`src/rtl/saradc_seq_ctrl.sv`:
```
// saradc_seq_ctrl: conversion sequencer for the saradc macro with 2^N averaging,
// calibration with deferred requests, timeout abort and continuous burst repeat.
module saradc_seq_ctrl #(
  parameter int RES_W      = 10,
  parameter int AVG_MAX    = 3,
  parameter int TIMEOUT    = 255,
  parameter int CAL_CYCLES = 16
) (
  input  logic             clk_i,
  input  logic             rst_ni,
  input  logic             start_i,
  input  logic             continuous_i,
  input  logic             cal_req_i,
  input  logic [1:0]       avg_log2_i,
  input  logic [15:0]      period_i,
  input  logic             err_clr_i,
  output logic             adc_en_o,
  output logic             adc_cal_o,
  input  logic [RES_W-1:0] adc_result_i,
  input  logic             adc_valid_i,
  output logic [RES_W-1:0] data_o,
  output logic             data_valid_o,
  output logic             busy_o,
  output logic             timeout_err_o
);
  localparam int ACC_W = RES_W + AVG_MAX;
  localparam int CW = AVG_MAX + 1;
  localparam logic [1:0] AVG_CAP = 2'(AVG_MAX);
  typedef enum logic [2:0] {IDLE, CAL, ARM, WAIT, REARM, DONE, GAP} state_e;
  state_e state_q, state_d;
  logic [15:0] tmr_q, tmr_d, per_q, per_d;
  logic [ACC_W-1:0] acc_q, acc_d, sum;
  logic [CW-1:0] smp_q, smp_d, last;
  logic [1:0] avg_q, avg_d;
  logic [RES_W-1:0] data_q, data_d;
  logic pend_q, pend_d, err_q, err_d;
  assign sum = acc_q + ACC_W'(adc_result_i);
  assign last = (CW'(1) << avg_q) - CW'(1);
  always_comb begin
    state_d = state_q;
    acc_d = acc_q;
    smp_d = smp_q;
    avg_d = avg_q;
    per_d = per_q;
    data_d = data_q;
    err_d = err_clr_i ? 1'b0 : err_q;
    case (state_q)
      IDLE: state_d = (pend_q || cal_req_i) ? CAL : (start_i || continuous_i) ? ARM : IDLE;
      CAL: state_d = (tmr_q == 16'(CAL_CYCLES - 1)) ? IDLE : CAL;
      ARM: begin
        avg_d = (avg_log2_i > AVG_CAP) ? AVG_CAP : avg_log2_i;
        per_d = period_i;
        acc_d = '0;
        smp_d = '0;
        state_d = WAIT;
      end
      WAIT: begin
        if (adc_valid_i) begin
          acc_d = sum;
          smp_d = smp_q + CW'(1);
          data_d = (smp_q == last) ? RES_W'(sum >> avg_q) : data_q;
          state_d = (smp_q == last) ? DONE : REARM;
        end else if (tmr_q == 16'(TIMEOUT - 1)) begin
          err_d = 1'b1;
          state_d = IDLE;
        end
      end
      REARM: state_d = WAIT;
      DONE: state_d = pend_q ? CAL : !continuous_i ? IDLE : (per_q == 16'd0) ? ARM : GAP;
      GAP: state_d = !continuous_i ? IDLE : (tmr_q == per_q - 16'd1) ? ARM : GAP;
      default: state_d = IDLE;
    endcase
    // a request landing on the cycle a cal starts is kept for one more run
    pend_d = ((state_d == CAL && state_q != CAL) ? 1'b0 : pend_q) | (cal_req_i && state_q != IDLE);
    tmr_d = (state_d != state_q) ? 16'd0 : tmr_q + 16'd1;
  end
  always_ff @(posedge clk_i or negedge rst_ni) begin
    if (!rst_ni) begin
      state_q <= IDLE;
      tmr_q <= '0;
      per_q <= '0;
      acc_q <= '0;
      smp_q <= '0;
      avg_q <= '0;
      data_q <= '0;
      pend_q <= 1'b0;
      err_q <= 1'b0;
    end else begin
      state_q <= state_d;
      tmr_q <= tmr_d;
      per_q <= per_d;
      acc_q <= acc_d;
      smp_q <= smp_d;
      avg_q <= avg_d;
      data_q <= data_d;
      pend_q <= pend_d;
      err_q <= err_d;
    end
  end
  assign adc_en_o = (state_q == ARM) || (state_q == WAIT);
  assign adc_cal_o = (state_q == CAL);
  assign data_valid_o = (state_q == DONE);
  assign busy_o = (state_q != IDLE);
  assign data_o = data_q;
  assign timeout_err_o = err_q;
endmodule
```
`config.mk`:
```
export PLATFORM = asap7
export DESIGN_NAME = saradc_seq_ctrl
export DESIGN_NICKNAME = d
export VERILOG_FILES = /design/src/rtl/saradc_seq_ctrl.sv
export SDC_FILE = /design/constraint.sdc
export NUM_CORES = 1
export LEC_CHECK = 0
export BUFFER_PORTS_ARGS = -buffer_cell BUFx2_ASAP7_75t_R
export CAP_MARGIN = 40
export CORE_ASPECT_RATIO = 0.5
export CORE_MARGIN = 1
export CORE_UTILIZATION = 55
export CORNER = TC
export DETAILED_ROUTE_END_ITERATION = 16
export GPL_TIMING_DRIVEN = 0
export PLACE_DENSITY = 0.76
export SYNTH_ARGS = -nofsm -noshare
export SYNTH_HDL_FRONTEND = slang
export SYNTH_SLANG_ARGS = --single-unit
```
`constraint.sdc`:
```
# times in ps, capacitances in fF
create_clock -name clk_i -period 570 [get_ports clk_i]
set_clock_uncertainty 10 [all_clocks]
set_input_delay 114 -clock clk_i [delete_from_list [all_inputs] [get_ports clk_i]]
set_output_delay 114 -clock clk_i [all_outputs]
set_load 5 [all_outputs]
```
==> Word level (Yosys, flattened, before mapping) <==
Index checks and enable logic that the tools add are counted.
{ "word_totals": {"reg_bits": 66, "latchBits": 0, "mem_bits_rw": 0, "mem_bits_ro": 0, "output_inout_bits": 15, "wordCells": 65, "memories": 0} }
{ "classes": {"addsub": 5, "n_mul": 0, "div": 0, "n_lt_le_gt_ge": 0, "n_eq_ne": 14, "shift": 2, "mux": 22, "n_bitwise": 1, "reduce_logical": 12} }
{ "ops": {"columns": ["operator", "n"], "rows": [
  ["$pmux 13 s2", 1],
  ["$mux 3", 7],
  ["$pmux 3 s6", 1],
  ["$add 16x1->16 const B", 1],
  ["$eq 16x16->1", 1],
  ["$eq 16x4->1 const B", 1],
  ["$eq 16x8->1 const B", 1],
  ["$logic_not 16->1", 1],
  ["$mux 16", 1],
  ["$sub 16x1->16 const B", 1],
  ["$add 13x10->13", 1],
  ["$mux 13", 1],
  ["$shr 13x2->10", 1],
  ["$eq 3x3->1 const B", 3],
  ["$pmux 4 s2", 1],
  ["$mux 1", 7],
  ["$eq 3x1->1 const B", 2],
  ["$eq 3x2->1 const B", 2],
  ["$add 4x1->4 const B", 1],
  ["$eq 4x4->1", 1],
  ["$mux 2", 2],
  ["$mux 4", 1],
  ["$shl 1x2->4 const A", 1],
  ["$sub 4x2->4 const B", 1],
  ["other kinds (12)", 15]
]} }

==> Depth between registers and ports, before layout <==
Gate-level depths: netlist (run 1).
{ "logic_depth": {"ltp_word": 10, "mapped_depth": 15} }

==> Worst setup path after synthesis (run 1) <==
Ideal clock, no wire load.
{ "synth_timing": {"kind": "input port to flip-flop", "from": "input adc_result_i[0]", "to": "register data_q[9], in the netlist data_o[9]", "setup_ps": 25.0, "t_arrival_ps": 538.2, "t_required_ps": 535.0, "slack_ps": -3.2, "path_stages": 14, "path_buffers": 0, "cell_sequence": "OA211x2 OA22x2 AO22x1 MAJx2 AO21x1 MAJx2 MAJx2 FAx1 OR3x1 INVx1 OA21x2 OR4x1 OA211x2 AOI21x1"} }
{ "synth_between": {"elab_chain_len": 2} }
{ "synth_lines": {"columns": ["item", "line_no", "text"], "rows": [
  ["from (decl)", "19", "input logic [RES_W-1:0] adc_result_i,"],
  ["$add 13x10->13", "37", "assign sum = acc_q + ACC_W'(adc_result_i);"],
  ["$shr 13x2->10", "61", "data_d = (smp_q == last) ? RES_W'(sum >> avg_q) : data_q;"],
  ["to (signal assigned)", "95", "data_q <= data_d;"],
  ["to (decl)", "35", "logic [RES_W-1:0] data_q, data_d;"]
]} }
Every way passes these cells.
A chain may end at the register's enable or synchronous reset.

==> Worst setup path in the final report (run 1) <==
{ "layout_timing": {"from": "register acc_q[0]", "to": "register data_q[9], in the netlist data_o[9]"} }
{ "layout_between": {"elab_chain_len": 2} }
{ "layout_lines": {"columns": ["item", "line_no", "text"], "rows": [
  ["from (decl)", "32", "logic [ACC_W-1:0] acc_q, acc_d, sum;"],
  ["from (signal assigned)", "82", "acc_q <= '0;"],
  ["from (signal assigned)", "92", "acc_q <= acc_d;"],
  ["$add 13x10->13", "37", null],
  ["$shr 13x2->10", "61", null]
]} }
Every way passes these cells.

==> results of run 1 <==
[through the flow]
stage / instance area (sq um) / util / hold WS (ps) / setup WS, ps / TNS, ps
detailed placement: 77.9 / 0.629 / 47.5 / -56.3 / -95.2
CTS: 79.8 / 0.644 / 46.9 / 5.69 / 0
finish: 79.9 / 0.645 / 46.7 / 20.7 / 0
global route: 79.9 / 0.645 / 45.2 / 6.86 / 0
floorplan: 72.0 / - / 45.2 / 0.838 / 0
global placement: 77.3 / 0.624 / 46.4 / -53.3 / -87.4
[power groups by stage]
stage	combinational [mW]	clock, mW	sequential, mW
detailed placement	0.642	0	0.223
CTS	0.645	0.109	0.220
finish	0.648	0.107	0.220
global route	0.676	0.113	0.224
global placement	0.637	0	0.223
floorplan	0.577	0	0.216
[worst max-delay path: stages, from the launching register on]
cell	delay (ps)
DFFASRHQNx1	67
INVx1	18
OA211x2	38
OA22x2	30
AO22x2	35
MAJx2	30
AO21x1	23
MAJx2	29
MAJx2	30
FAx1	41
OR3x1	44
INVx1	24
OA21x2	28
OR4x1	36
OA211x2	37
AOI21x1	13
[state kept, by name, summed over array words and instances, names as in the netlist]
signal / flops
pend_q: 1
state_q: 3
avg_q: 2
timeout_err_o: 1
smp_q: 4
acc_q: 13
per_q: 16
data_o: 10
tmr_q: 16
[cells in the final DEF (no fill, tap or decap), types with 11 or more instances in the layout]
master / count
OR3x1: 19
INVx1: 44
XNOR2x2: 20
XOR2x2: 17
AND2x2: 22
NOR2x1: 28
OR2x2: 12
TIEHIx1: 66
OA21x2: 17
NAND2x1: 30
OR4x1: 11
OA211x2: 19
AND4x1: 12
AO21x1: 41
OAI21x1: 15
BUFx2: 68
DFFASRHQNx1: 66
AND3x1: 42
[cells by family (layout without fill, tap and decap cells)]
kind of cell / Yosys count / in the layout / synth area share
xor+xnor: 40 / 40 / 0.0934
buf+inv: 70 / 138 / 0.0609
simple gates: 188 / 188 / 0.254
flops: 66 / 66 / 0.362
fa+ha+maj: 7 / 7 / 0.0154
other cells: 1 / 66 / 0.000632
compound gates: 128 / 128 / 0.215
[what timing repair did]
item                                    in CTS  in global routing
setup buffers                                0                  2
endpoints found under the hold margin        0                  0
endpoints found under the setup margin       0                  1
[final cells by class]
| class | instances | share of cell area |
|---|---|---|
| buffer | 24 | 0.0264 |
| clock buffer | 15 | 0.0235 |
| timing repair buffer | 53 | 0.0542 |
| inverter | 46 | 0.0263 |
| multi-input combinational | 363 | 0.499 |
| sequential | 66 | 0.313 |
| tap | 58 | 0.0212 |
| tie | 66 | 0.0361 |
[how the worst max path moves through the flow]
stage / start / to / depth (start not counted)
final: acc_q[0]$_DFFE_PN0P_ / data_o[9]$_DFFE_PN0P_ / 15
after global routing: acc_q[0]$_DFFE_PN0P_ / data_o[9]$_DFFE_PN0P_ / 15
after CTS: acc_q[0]$_DFFE_PN0P_ / data_o[9]$_DFFE_PN0P_ / 15
after detailed placement: adc_result_i[0] / data_o[9]$_DFFE_PN0P_ / 15
after global placement: adc_result_i[0] / data_o[9]$_DFFE_PN0P_ / 15
after floorplan: adc_result_i[0] / data_o[9]$_DFFE_PN0P_ / 14
[layer usage]
layer / part of all wire / routed length (microns) / up-vias
M1: - / - / 1930
M2: 0.39 / 503 / 2740
M3: 0.50 / 642 / 251
M4: 0.080 / 103 / 40
M5: 0.025 / 32 / 0
M6: 0 / 0 / 0
M7: 0 / 0 / -
==> summary.txt, run 1 <==
Power and ir drop
  – Switching share of power: 0.417
  – Cell area power density: 12200 nW/um^2
  – Clock network power share: 0.110
  – Power, Total: 976 uW
  – Int Pwr: about 570 uW
  – Sequential share of power: 0.225
  – Net switching power: between 400 and 500 uW
  – Peak supply drop: 3.92 mV
  – Combinational Power Share: 0.665
  – Lkg Pwr: 62.9 nW

Yosys
  – Synthesis Warnings: 1
  – Largest cells by area after synthesis: DFFASRHQNx1, AND3x1, AO21x1, XNOR2x2, XOR2x2
  – Post-synthesis register bit count: 66
  – Async SR Flop Fraction: 1.00
  – Count leader, synth: DFFASRHQNx1
  – Post-synthesis area per instance: between 0.1 and 0.15 sq um
  – Top cells by count, synth: DFFASRHQNx1, INVx1, AND3x1
  – Post-Syn Instances: 500
  – Main flop type after synthesis: DFFASRHQNx1
  – Post-synthesis cell type with the largest combined area: DFFASRHQNx1
  – Mapped cell area: 69.2 sq um
  – Synth cell types: 44
  – Yosys top cell area share: 0.362
  – Sequential-to-total area share from yosys stat: 0.362

CTS
  – TritonCTS Buffers: 9
  – Clock Latency Late Sink: 62 ps
  – Clock Path Buffers: 2
  – Clock Tree Root: BUFx4
  – # hold bufs at CTS: 0
  – Clk slew on worst S/H paths: between 20 and 25 ps
  – CTS tree: built
  – H-tree levels: 3
  – Sink Count: 66
  – # resized after CTS: 0

Worst setup path
  – Critical-path maximum fanout: 5
  – Reg2reg start: acc_q[0]$_DFFE_PN0P_
  – Crit path launch type: register
  – Setup CP Type: register to register
  – Worst Path Arrival: slightly below 600 ps
  – Critical Path End Type: register
  – R2r endpoint: data_o[9]$_DFFE_PN0P_
  – Flop2flop setup slack: 21 ps
  – WP data required: 604 ps
  – FF-to-FF path depth: 15

Die
  – Core Area: 124 sq um
  – Initial Util: 0.558
  – Die W: 17.9 microns
  – Io pins: 50
  – # rows: 29
  – Die Area: 177 sq um
  – Die height: 9.93 microns

Global routing
  – Grt peak-use layer: M2
  – GRT overflow: 0
  – Grt M2 use: 0.216
  – Vias in the first global route: 4490
  – Largest net degree at the start of global routing: 24
  – All-Layer GR Usage: 0.0904
  – Grt M4 use: 0.0255
  – First-pass GRT wire length: 2120 microns
  – M3 Usage GRT: 0.179

Detailed routing
  – Via count: 4961
  – Avg WL per Cell: 1.86 microns
  – Residual DRC count: 0
  – Wirelength, routed: 1280 microns
  – Initial DRC Count: 116
  – ANT nets after route: 0
  – 1st-pass router iterations: 4
  – Drt via density: between 7 and 8

Min path
  – Hold Path Depth: 1
  – Min-delay worst type: register to register
  – Hold path endpoint: timeout_err_o$_DFF_PN0_
  – Hold wc startpoint: timeout_err_o$_DFF_PN0_

STA
  – Fmax: 1820 MHz
  – Setup-failing EPs final: 0
  – Min Tclk post-route: 549 ps
  – Fin. Hold Viols: 0
  – RSZ-0062 raised after global routing: false
  – Max-slew headroom: 0.645
  – Final slew viol count: 0
  – Worst slew pin tran: about 110 ps
  – Period utilization: 0.964

Cells and area
  – Multi-input logic area: 39.9 sq um
  – Layout Nets: 666
  – N_diodes: 0
  – FF+latch area: 25.0 sq um
  – Share of cells above drive strength 1: 0.348
  – Fill cells: between 700 and 800
  – Area growth from synthesis to layout: 15.6%
  – Cell Count, Final, Fillers Out: 691

Placement
  – Placed Cells incl. Taps: 674
  – GPL Wtd Cong: 0.542
  – IO Port Bufs: 49
  – Hpwl dp: 1010 microns

Flow run
  – # Max-Cap Violations: 0

Run status
  – Status: finished clean
No activity file was read; power rests on OpenSTA's default activity.
==> run 2, diff against run 1 <==
- CELL_PAD_IN_SITES_DETAIL_PLACEMENT: not set -> 1
- CELL_PAD_IN_SITES_GLOBAL_PLACEMENT: not set -> 2
- CORE_UTILIZATION: 55 -> 37
==> run 2 against run 1 <==
First-iteration DRC count fell by 22%. Clock power barely moved. Count of clock-buffer cells in the layout shrank 1. Via count fell by 0.56%. Fmax rose by 1.6%. Final area is 0.38% higher. Die area up 40%. Global-route usage down 1.6 points. Sequential share of layout area decreased by 0.12 points. Total power up 0.19%. Sequential cell count unchanged. Register-to-register slack better by 9 ps. Critical path type unchanged.
==> summary.txt, run 2 (same netlist as run 1, synthesis figures left out) <==
Placement
  – DP Worst Slack: -61.1 ps
  – GPL Wtd Cong: 0.550
  – Placed Cells incl. Taps: 686
  – Hpwl dp: between 1000 and 1500 microns
  – IO Port Bufs: 49

Global routing
  – GRT overflow: 0
  – Vias in the first global route: between 4000 and 5000
  – All-Layer GR Usage: 0.0749
  – First-pass GRT wire length: 2400 microns
  – Largest net degree at the start of global routing: 26

Worst setup path
  – Worst Path Arrival: 574 ps
  – Critical-path maximum fanout: 5
  – Crit path launch type: register
  – Critical Path End Type: register
  – WP data required: 604 ps
  – Setup CP Type: register to register

Cells and area
  – Share of cells above drive strength 1: 0.347
  – Registers with the most flip-flops: per_q x16, tmr_q x16, acc_q x13
  – Cell Count, Final, Fillers Out: 702
  – Layout Nets: approximately 670
  – Most frequent cells in the layout: BUFx2, DFFASRHQNx1, TIEHIx1, INVx1, AND3x1
  – Core Util, Final: 0.440
  – Area growth from synthesis to layout: 16.0%
  – N_diodes: 0

STA
  – Setup-failing EPs final: 0
  – Worst slew pin tran: around 110 ps
  – Min Tclk post-route: 540 ps
  – Fmax: 1850 MHz
  – Max-slew headroom: 0.646
  – RSZ-0062 raised after global routing: false
  – Final slew viol count: 0
  – Min setup slack post-route: ~30 ps
  – Fin. Hold Viols: 0
  – Period utilization: 0.948
  – Setup TNS: 0 ps

Detailed routing
  – Via count: around 4900
  – Avg WL per Cell: around 2.1 microns
  – Drt via density: about 7
  – Wirelength, routed: 1480 microns
  – 1st-pass router iterations: 2
  – Residual DRC count: 0
  – ANT nets after route: 0
  – Initial DRC Count: 90

CTS
  – H-tree levels: 3
  – Clock Path Buffers: 2
  – TritonCTS Buffers: 9
  – Clock Tree Root: BUFx4
  – Sink Count: 66
  – Clk slew on worst S/H paths: 23 ps
  – Clock Latency Late Sink: between 60 and 70 ps
  – CTS tree: built

Die
  – Die Area: 249 sq um
  – Core Area: 182 sq um
  – Initial Util: 0.380
  – Die height: 11.7 microns
  – # rows: 35
  – Io pins: 50
  – Die W: 21.3 microns

Min path
  – Min-delay worst type: register to register

Power and ir drop
  – Peak supply drop: around 3.2 mV
  – Combinational Power Share: 0.665
  – Lkg Pwr: 62.8 nW
  – Cell area power density: 12200 nW/um^2
  – Net switching power: 413 uW
  – Int Pwr: 565 uW
  – Clock network power share: 0.109
  – Switching share of power: 0.422
  – Sequential share of power: 0.226

Flow run
  – # Max-Cap Violations: 0

Run status
  – Status: finished clean
[run 2: cell count changes in the layout (fill, tap and decap cells not counted)]
cell     delta
BUFx10      -4
BUFx12f     -1
BUFx16f     +1
BUFx2       -2
BUFx3       -1
BUFx8       +5
INVx3       +1
[run 2: layout make-up]
class	instances	area [sq um]
clock buffers	14	1.79
inverters	46	2.10
flip-flops and latches	66	25.0
tie cells	66	2.89
clock inverters	1	0.0729
repair buffers	52	4.30
fillers	1179	102
well taps	70	2.04
multi-input cells	363	39.9
plain buffers	24	2.11
[run 2: path summary, 6_finish.rpt]
kind / slack (ps) / depth (start not counted) / from / end
min in group asynchronous: 48 / 1 / rst_ni / tmr_q[11]$_DFF_PN0_
max in group asynchronous: 398 / 3 / rst_ni / acc_q[3]$_DFFE_PN0P_
hold / removal: 46 / 1 / timeout_err_o$_DFF_PN0_ / timeout_err_o$_DFF_PN0_
hold reg to reg: 46 / 1 / timeout_err_o$_DFF_PN0_ / timeout_err_o$_DFF_PN0_
setup / recovery: 30 / 15 / acc_q[0]$_DFFE_PN0P_ / data_o[9]$_DFFE_PN0P_
setup reg to reg: 30 / 15 / acc_q[0]$_DFFE_PN0P_ / data_o[9]$_DFFE_PN0P_
[run 2: worst max-delay path: stages, from the launching register on]
cell         delay, ps
DFFASRHQNx1         67
INVx1               18
OA211x2             38
OA22x2              29
AO22x2              35
MAJx2               31
AO21x1              23
MAJx2               29
MAJx2               30
FAx1                30
OR3x1               40
INVx1               22
OA21x2              27
OR4x1               37
OA211x2             37
AOI21x1             13
[run 2: power by group through the flow]
stage	Sequential, mW	Combinational, mW	Clock (mW)
4_1_cts	0.221	0.654	0.109
2_1_floorplan	0.216	0.577	0
5_1_grt	0.225	0.684	0.113
3_5_place_dp	0.224	0.650	0
6_report	0.220	0.650	0.107
3_3_place_gp	0.224	0.647	0
[run 2: through the flow]
| step | power, mW | hold WS, ps | cell area, sq um |
|---|---|---|---|
| after floorplan | 0.793 | 45.2 | 72.0 |
| after global placement | 0.871 | 46.4 | 77.7 |
| after detailed placement | 0.874 | 47.2 | 78.3 |
| after CTS | 0.984 | 44.2 | 80.2 |
| after global routing | 1.02 | 42.8 | 80.2 |
| final | 0.977 | 46.2 | 80.2 |
[run 2: repair_timing]
action,CTS,global route
hold buffers,0,0
setup buffers,1,0
resized for setup,0,0
setup endpoints to repair,1,0
[run 2: metal layers]
layer / GRT usage / vias up / routed length, microns
M1: - / 1928 / -
M2: 0.173 / 2817 / 647
M3: 0.152 / 136 / 726
M4: 0.0219 / 52 / 58
M5: 0.0169 / 0 / 45
M6: 0 / 0 / 0
M7: 0 / - / 0
